--- src/rtl/freq_gate_ctrl.sv ---
// Gate/sequence controller for a reciprocal-free frequency counter.
// Synchronises the measured signal, turns its rising edges into one-cycle
// increment pulses for an external BCD decade counter during a fixed gate,
// then latches the counter value and an overflow flag for a display consumer
// through a valid/ready handshake.
module freq_gate_ctrl #(
    parameter int DIGITS_NUM  = 6,
    parameter int GATE_CYCLES = 1000000
) (
    input  logic                      clk_in,
    input  logic                      reset_in,
    input  logic                      signal_in,
    input  logic [4*DIGITS_NUM-1:0]   digits_in,
    input  logic                      carry_in,
    output logic                      count_enable_out,
    output logic                      count_clear_out,
    output logic [4*DIGITS_NUM-1:0]   result_out,
    output logic                      overflow_out,
    output logic                      result_valid_out,
    input  logic                      result_ready_in
);

    localparam int TW = (GATE_CYCLES > 1) ? $clog2(GATE_CYCLES) : 1;
    localparam logic [TW-1:0] TIMER_LAST = TW'(GATE_CYCLES - 1);

    typedef enum logic [1:0] {
        ST_CLEAR  = 2'd0,
        ST_GATE   = 2'd1,
        ST_SETTLE = 2'd2,
        ST_LATCH  = 2'd3
    } state_e;

    state_e                    state_q;
    state_e                    state_d;
    logic [TW-1:0]             timer_q;
    logic [TW-1:0]             timer_d;
    logic [2:0]                sync_q;
    logic                      edge_s;
    logic                      count_enable_q;
    logic                      count_clear_q;
    logic                      ovf_acc_q;
    logic [4*DIGITS_NUM-1:0]   result_q;
    logic                      overflow_q;
    logic                      valid_q;

    // Rising edge of the synchronised input; bit 2 is the delayed copy.
    assign edge_s = sync_q[1] & ~sync_q[2];

    // Next-state and gate-timer logic for the free-running measurement cycle.
    always_comb begin
        state_d = state_q;
        timer_d = timer_q;
        case (state_q)
            ST_CLEAR: begin
                state_d = ST_GATE;
                timer_d = '0;
            end
            ST_GATE: begin
                if (timer_q == TIMER_LAST) begin
                    state_d = ST_SETTLE;
                    timer_d = '0;
                end else begin
                    timer_d = timer_q + TW'(1);
                end
            end
            ST_SETTLE: begin
                state_d = ST_LATCH;
            end
            ST_LATCH: begin
                state_d = ST_CLEAR;
            end
            default: begin
                state_d = ST_CLEAR;
                timer_d = '0;
            end
        endcase
    end

    // FSM state, gate timer, input synchroniser and registered counter controls.
    // Enable/clear are computed from the next state so they line up with it;
    // edges whose pulse would fall outside GATE are dropped, never deferred.
    always_ff @(posedge clk_in or negedge reset_in) begin
        if (!reset_in) begin
            state_q        <= ST_CLEAR;
            timer_q        <= '0;
            sync_q         <= 3'b000;
            count_enable_q <= 1'b0;
            count_clear_q  <= 1'b1;
        end else begin
            state_q        <= state_d;
            timer_q        <= timer_d;
            sync_q         <= {sync_q[1:0], signal_in};
            count_enable_q <= edge_s & (state_d == ST_GATE);
            count_clear_q  <= (state_d == ST_CLEAR);
        end
    end

    // Overflow accumulator: any carry seen together with an increment in GATE.
    always_ff @(posedge clk_in or negedge reset_in) begin
        if (!reset_in) begin
            ovf_acc_q <= 1'b0;
        end else if (state_q == ST_CLEAR) begin
            ovf_acc_q <= 1'b0;
        end else if ((state_q == ST_GATE) && carry_in && count_enable_q) begin
            ovf_acc_q <= 1'b1;
        end else begin
            ovf_acc_q <= ovf_acc_q;
        end
    end

    // Result latch and valid flag; a new LATCH always wins over a handshake.
    always_ff @(posedge clk_in or negedge reset_in) begin
        if (!reset_in) begin
            result_q   <= '0;
            overflow_q <= 1'b0;
            valid_q    <= 1'b0;
        end else if (state_q == ST_LATCH) begin
            result_q   <= digits_in;
            overflow_q <= ovf_acc_q;
            valid_q    <= 1'b1;
        end else if (valid_q && result_ready_in) begin
            valid_q    <= 1'b0;
        end else begin
            valid_q    <= valid_q;
        end
    end

    assign count_enable_out = count_enable_q;
    assign count_clear_out  = count_clear_q;
    assign result_out       = result_q;
    assign overflow_out     = overflow_q;
    assign result_valid_out = valid_q;

endmodule

--- config.mk ---
export PLATFORM = ihp-sg13g2
export DESIGN_NAME = freq_gate_ctrl
export DESIGN_NICKNAME = d
export VERILOG_FILES = /design/src/rtl/freq_gate_ctrl.sv
export SDC_FILE = /design/constraint.sdc
export NUM_CORES = 1
export LEC_CHECK = 0
export ABC_AREA = 0
export BUFFER_PORTS_ARGS = -buffer_cell sg13g2_buf_2
export CAP_MARGIN = 20
export CORE_ASPECT_RATIO = 1.75
export CORE_UTILIZATION = 55
export CTS_BUF_LIST = sg13g2_buf_4
export DETAILED_ROUTE_END_ITERATION = 10
export PLACE_DENSITY = 0.87
export SLEW_MARGIN = 20
export SYNTH_ARGS = -nofsm -noshare
export SYNTH_HDL_FRONTEND = slang
export SYNTH_SLANG_ARGS = --single-unit
--- constraint.sdc ---
create_clock -name clk_in -period 1.6 [get_ports clk_in]
set_input_delay 0.16 -clock clk_in [delete_from_list [all_inputs] [get_ports clk_in]]
set_output_delay 0.16 -clock clk_in [all_outputs]
set_load 0.005 [all_outputs]
==> results.sh, run 1 <==
export IMPL_status="completed"
export IMPL_routedWlPerCell_um=24.88
export IMPL_ant_nets=0
export IMPL_dieArea_um2=15830
export IMPL_vias_per_cell=6.271
export IMPL_layout_commonest_cell="buf_2"
export IMPL_critPathMaxFanout=8
export IMPL_cp_start_kind="register"
export IMPL_numPortBuffers=56
export IMPL_ir_drop_uv=2389
export IMPL_grt_pass1_wl_um=12060
export IMPL_critPathBufInv=0
export IMPL_drt_first_iter_violations=158
export IMPL_die_height_um=153.9
export IMPL_insertion_delay_ns=0.23
export IMPL_rows=31
export IMPL_min_period_over_period_pct=86.04
export IMPL_postPlaceCellArea_um2=5033
export IMPL_yosysSeqAreaShare_pct=59.59
export IMPL_taps=0
export IMPL_path_cells="nand4_1, nor4_1, nor3_1, a22oi_1, o21ai_1"
export IMPL_die_x_um=102.9
export IMPL_hold_depth=2
export IMPL_nFillCells=363
export IMPL_dp_cells=294
export IMPL_critical_path_top_delay_family="simple AND/OR/NAND/NOR gates"
export IMPL_reg2reg_slack_ns=0.22
export IMPL_design_area_um2=5191
export IMPL_drcViolationCount=0
export IMPL_synth_cells=226
export IMPL_metal2_length_um=4269
export IMPL_io_pins=57
export IMPL_synth_top_area_share_pct=59.59
export IMPL_critPathRequiredTime_ns=1.71
export IMPL_wl_metal4_um=371
export IMPL_hold_end="result_valid_out$_DFFE_PN0P_"
export IMPL_drt_total_wl_um=7614
export IMPL_ys_types=22
export IMPL_cts_root_buf="buf_4"
export IMPL_n_antenna_cell=0
export IMPL_slew_headroom_pct=84.68
export IMPL_worstSetupPathType="reg -> reg"
export IMPL_hp_class="in -> reg"
export IMPL_cp_slowest_cell="nor4_1"
export IMPL_grt_remaining_overflow=0
export IMPL_drv_fanout=0
export IMPL_clkTransAtPathRegs_ns=0.05
export IMPL_maxSlewViolCount=0
export IMPL_worstReg2RegStart="timer_q[0]$_DFFE_PN0P_"
export IMPL_cp_arrival_ns=1.49
export IMPL_htree_levels=3
export IMPL_antenna_found_initial=0
export IMPL_cp_end_kind="register"
export IMPL_max_stage_delay_ns=0.41
export IMPL_r2r_end="timer_q[14]$_DFFE_PN0P_"
export IMPL_worstMarginPinSlew_ns=0.3841
export IMPL_syn_nets=255
export IMPL_synth_area_um2=4440
export IMPL_grt_total_usage_pct=6.917
export IMPL_setup_viol=0
export IMPL_synth_top_cell_by_area="dfrbpq_1"
export IMPL_powerDensity_nw_per_um2=459.7
export IMPL_rsz0062_at_grt="no"
export IMPL_clock_skew_ns=0.003750
export IMPL_fin_crit_ns=1.377
export IMPL_clkSinkCount=54
export IMPL_clockBufferDepth=2
export IMPL_grt_start_max_net_pins=9
export IMPL_synth_area_top_cells="dfrbpq_1 60%, mux2_1 12%, a22oi_1 3.9%"
export IMPL_syn_to_final_growth_pct=16.92
export IMPL_vias=1919
export IMPL_nNetsFinal=335
export IMPL_r2r_cells=5
export IMPL_grt_pass1_vias=1873
export IMPL_max_freq_mhz=726.4
export IMPL_cts_tree="done"
export IMPL_final_cell_mix="56 x buf_2, 54 x dfrbpq_1, 29 x mux2_1, 25 x inv_1, 22 x buf_1"
export IMPL_wl_metal3_um=2974
export IMPL_hold_viol=0
export IMPL_drive_gt1_share_pct=22.22
export IMPL_synth_warnings=1
export IMPL_initial_utilization_pct=56.38
export IMPL_place_congestion=0.5238
export IMPL_tns_ns=0
export IMPL_hpwl_um=6145
export IMPL_syn_avg_cell_area_um2=19.65
export IMPL_worstHoldStart="result_ready_in"
export IMPL_stdcell_count=306
export IMPL_ys_ff_latch=54
export IMPL_leakage_nw=202.1
export IMPL_cts_buffers=9
export IMPL_max_cap_violations=0
export IMPL_first_pass_iters=4
export IMPL_coreArea_um2=7875
==> Yosys cell counts (all sizes together) <==
cell type and n:
buf 10, nand2 14, inv 23, nand4 9
and4 2, mux2 30, a21oi 6, and2 3
and3 1, nor3 10, o21ai 14, dfrbpq 54
nand3 8, a21o 3, nor2 11, nand2b 4
a22oi 16, nor4 7, nor2b 1
==> routing by layer <==
layer   global-route usage [%]  part of all wire (%)  vias up
Metal5                       0                     0        -
Metal4                       0                   4.9        0
Metal3                   8.903                    39       68
Metal1                       -                     -     1012
Metal2                   20.36                    56      839
==> how the worst max path moves through the flow <==
stage,slack [ns],to,startpoint,cells past startpoint
5_1_grt,0.10,timer_q[17]$_DFFE_PN0P_,timer_q[0]$_DFFE_PN0P_,5
3_5_place_dp,0.24,timer_q[13]$_DFFE_PN0P_,timer_q[0]$_DFFE_PN0P_,5
2_1_floorplan,0.37,timer_q[13]$_DFFE_PN0P_,timer_q[0]$_DFFE_PN0P_,5
6_report,0.22,timer_q[14]$_DFFE_PN0P_,timer_q[0]$_DFFE_PN0P_,5
4_1_cts,0.23,timer_q[13]$_DFFE_PN0P_,timer_q[0]$_DFFE_PN0P_,5
3_3_place_gp,0.26,timer_q[13]$_DFFE_PN0P_,timer_q[0]$_DFFE_PN0P_,5
==> report_power, final <==
part	switching [mW]	total [mW]	internal (mW)
combinational	0.0370	0.0880	0.0510
sequential	0.00999	1.82	1.81
clock	0.265	0.476	0.211
total	0.312	2.39	2.07
==> final cells by class <==
type	count	area [um2]	share of cell area, %
flip-flops and latches	54	2645	50.96
multi-input cells	139	1595	30.72
repair buffers	79	684.0	13.18
clock buffers	9	130.6	2.517
inverters	23	125.2	2.412
clock inverters	2	10.89	0.2097
==> logic make-up (layout without fill, tap and decap cells) <==
kind of cell | count (synthesis) | in the layout | share of synthesized area (%)
AND/OR/NAND/NOR | 70 | 70 | 14.75
flip-flops | 54 | 54 | 59.59
AO/OA/AOI/OAI | 39 | 39 | 8.856
buffers and inverters | 33 | 113 | 4.496
multiplexers | 30 | 30 | 12.30
==> timing repair <==
action                    in CTS  in global routing
hold buffers                   0                  1
setup buffers                  0                  0
gates resized for setup        0                  0
hold endpoints to repair       0                  1
==> sequential cells by signal, summed over array words and instances (netlist names) <==
| name | count |
|---|---|
| result_out | 24 |
| overflow_out | 1 |
| timer_q | 20 |
| count_clear_out | 1 |
| state_q | 2 |
| result_valid_out | 1 |
| count_enable_out | 1 |
| sync_q | 3 |
| ovf_acc_q | 1 |
==> through the flow <==
| stage | setup WS [ns] | hold slack [ns] | total power [mW] | utilization [%] |
|---|---|---|---|---|
| 2_1_floorplan | 0.3717 | 0.1836 | 1.861 | - |
| 6_report | 0.2234 | 0.06655 | 2.386 | 65.92 |
| 3_5_place_dp | 0.2445 | 0.1894 | 1.933 | 63.92 |
| 3_3_place_gp | 0.2649 | 0.1860 | 1.929 | 63.92 |
| 4_1_cts | 0.2320 | 0.005051 | 2.398 | 65.71 |
| 5_1_grt | 0.1020 | 0.05075 | 2.449 | 65.92 |
==> worst register-to-register path, stage delays in order, from the launching register on <==
cell	delay [ns]
dfrbpq_1	0.26
nand4_1	0.32
nor4_1	0.41
nor3_1	0.11
a22oi_1	0.11
o21ai_1	0.06
(Power assumes the default switching activity.)
==> inputs of run 2 (changes only) <==
CELL_PAD_IN_SITES_DETAIL_PLACEMENT = 0   (was unset)
CELL_PAD_IN_SITES_GLOBAL_PLACEMENT = 1   (was unset)
CORE_UTILIZATION = 45   (was 55)
PLACE_DENSITY = 0.88   (was 0.87)
==> run 2 against run 1 <==
Compared with the run above:
- cell count grew 0.65%
- fmax shrank 1.7%
- total power grew 0.36%
- routed wire length grew 6.3%
- register-to-register slack lost 0.02 ns
- sequential share of layout area shrank 0.18 points
- non-clock buffer count grew 2
- via count grew 2.0%
- clock power grew 2%
- die area grew 16%
- worst setup slack lost 0.023 ns
- final area grew 0.35%
- critical endpoint is now timer_q[13]$_DFFE_PN0P_
- highest routed layer unchanged
==> results.sh, run 2 (synthesis results as in run 1) <==
export IMPL_status="completed"
export IMPL_final_cell_mix="58 x buf_2, 54 x dfrbpq_1, 29 x mux2_1, 25 x inv_1, 22 x buf_1"
export IMPL_hold_viol=0
export IMPL_grt_pass1_vias=1899
export IMPL_drcViolationCount=0
export IMPL_clkTransAtPathRegs_ns=0.05
export IMPL_cp_arrival_ns=1.52
export IMPL_largest_register_ffs=24
export IMPL_grt_util_metal2_pct=17.74
export IMPL_grt_start_max_net_pins=9
export IMPL_grt_remaining_overflow=0
export IMPL_hpwl_um=6428
export IMPL_numPortBuffers=56
export IMPL_max_freq_mhz=714.2
export IMPL_cp_start_kind="register"
export IMPL_worstReg2RegStart="timer_q[0]$_DFFE_PN0P_"
export IMPL_critPathRequiredTime_ns=1.72
export IMPL_place_congestion=0.4824
export IMPL_grt_pass1_wl_um=12760
export IMPL_clock_skew_ns=0.003754
export IMPL_regArea_um2=2645
export IMPL_grt_use_metal3_pct=8.691
export IMPL_drive_gt1_share_pct=22.73
export IMPL_leakage_nw=299.8
export IMPL_routedWlPerCell_um=26.27
export IMPL_hp_class="in -> reg"
export IMPL_initial_utilization_pct=46.43
export IMPL_max_cap_violations=0
export IMPL_ir_drop_uv=2898
export IMPL_nNetsFinal=337
export IMPL_cts_tree="done"
export IMPL_taps=0
export IMPL_hold_ws_ns=0.06632
export IMPL_setup_viol=0
export IMPL_die_x_um=110.1
export IMPL_vias=1958
export IMPL_grt_total_usage_pct=6.324
export IMPL_antenna_found_initial=0
export IMPL_startpoint="timer_q[0]$_DFFE_PN0P_"
export IMPL_cts_setup_buffers=0
export IMPL_n_antenna_cell=0
export IMPL_min_period_over_period_pct=87.51
export IMPL_layout_commonest_cell="buf_2"
export IMPL_drv_fanout=0
export IMPL_maxSlewViolCount=0
export IMPL_ant_nets=0
export IMPL_worstSetupPathType="reg -> reg"
export IMPL_drt_total_wl_um=8091
export IMPL_reg2reg_slack_ns=0.20
export IMPL_use_metal4_pct=0
export IMPL_p_total_mw=2.395
export IMPL_cp_end_kind="register"
export IMPL_first_pass_iters=4
export IMPL_endpoint="timer_q[13]$_DFFE_PN0P_"
export IMPL_rsz0062_at_grt="no"
export IMPL_htree_levels=3
export IMPL_multiInputGateArea_um2=1595
export IMPL_dieArea_um2=18320
export IMPL_vias_per_cell=6.357
export IMPL_rows=34
export IMPL_insertion_delay_ns=0.23
export IMPL_fin_crit_ns=1.400
export IMPL_r2r_cells=5
export IMPL_r2r_end="timer_q[13]$_DFFE_PN0P_"
export IMPL_cts_root_buf="buf_4"
export IMPL_io_pins=57
export IMPL_nFillCells=522
export IMPL_slew_headroom_pct=85.28
export IMPL_critPathMaxFanout=8
export IMPL_clockBufferDepth=2
export IMPL_coreArea_um2=9562
export IMPL_worstHoldStart="result_ready_in"
export IMPL_tns_ns=0
export IMPL_powerDensity_nw_per_um2=459.8
export IMPL_worstMarginPinSlew_ns=0.3690
export IMPL_die_height_um=166.4
export IMPL_clkSinkCount=54
export IMPL_cts_buffers=9
export IMPL_syn_to_final_growth_pct=17.33
export IMPL_drt_first_iter_violations=135
export IMPL_busiest_layer="Metal2"
## run 2: cell types whose count changed in the layout (fill, tap and decap cells not counted)
cell / change
buf_2: +2
## run 2: layer usage
layer	vias up	routed length, um
Metal5	-	0
Metal3	42	3263
Metal2	904	4453
Metal4	0	373
Metal1	1012	-
## run 2: where the power goes
group | internal [mW] | switching [mW]
Clock | 0.211 | 0.275
Combinational | 0.0506 | 0.0368
Sequential | 1.81 | 0.00949
Total | 2.07 | 0.322
## run 2: timing repair
action,in CTS,in global routing
resized for setup,0,0
setup endpoints to repair,0,0
hold endpoints to repair,0,1
hold buffers,0,1
## run 2: layout make-up
class | count | share of cell area, %
clock buffer | 9 | 2.508
clock inverter | 2 | 0.2090
inverter | 23 | 2.403
multi-input combinational | 139 | 30.62
sequential | 54 | 50.78
timing repair buffer | 81 | 13.48
## run 2: worst min-delay path by stage
stage	slack [ns]	end	cells after the start
6_report	0.07	result_valid_out$_DFFE_PN0P_	2
5_1_grt	0.05	result_valid_out$_DFFE_PN0P_	2
4_1_cts	0.002	sync_q[0]$_DFF_PN0_	1
3_5_place_dp	0.20	sync_q[1]$_DFF_PN0_	0
3_3_place_gp	0.18	sync_q[1]$_DFF_PN0_	0
2_1_floorplan	0.18	sync_q[1]$_DFF_PN0_	0
## run 2: through the flow
step / std cells / utilization (%) / area [um2] / setup WS (ns)
2_1_floorplan: 226 / - / 4440 / 0.3717
3_3_place_gp: 296 / 52.83 / 5051 / 0.2726
3_5_place_dp: 296 / 52.83 / 5051 / 0.2207
4_1_cts: 307 / 54.31 / 5193 / 0.2211
5_1_grt: 308 / 54.48 / 5209 / 0.08266
6_report: 308 / 54.48 / 5209 / 0.1999
## run 2: worst max-delay path: stages, from the launching register on
cell and delay [ns]:
dfrbpq_1 0.26, nand4_1 0.31, nor4_2 0.32, nand3_1 0.15, mux2_1 0.15, a21o_1 0.11
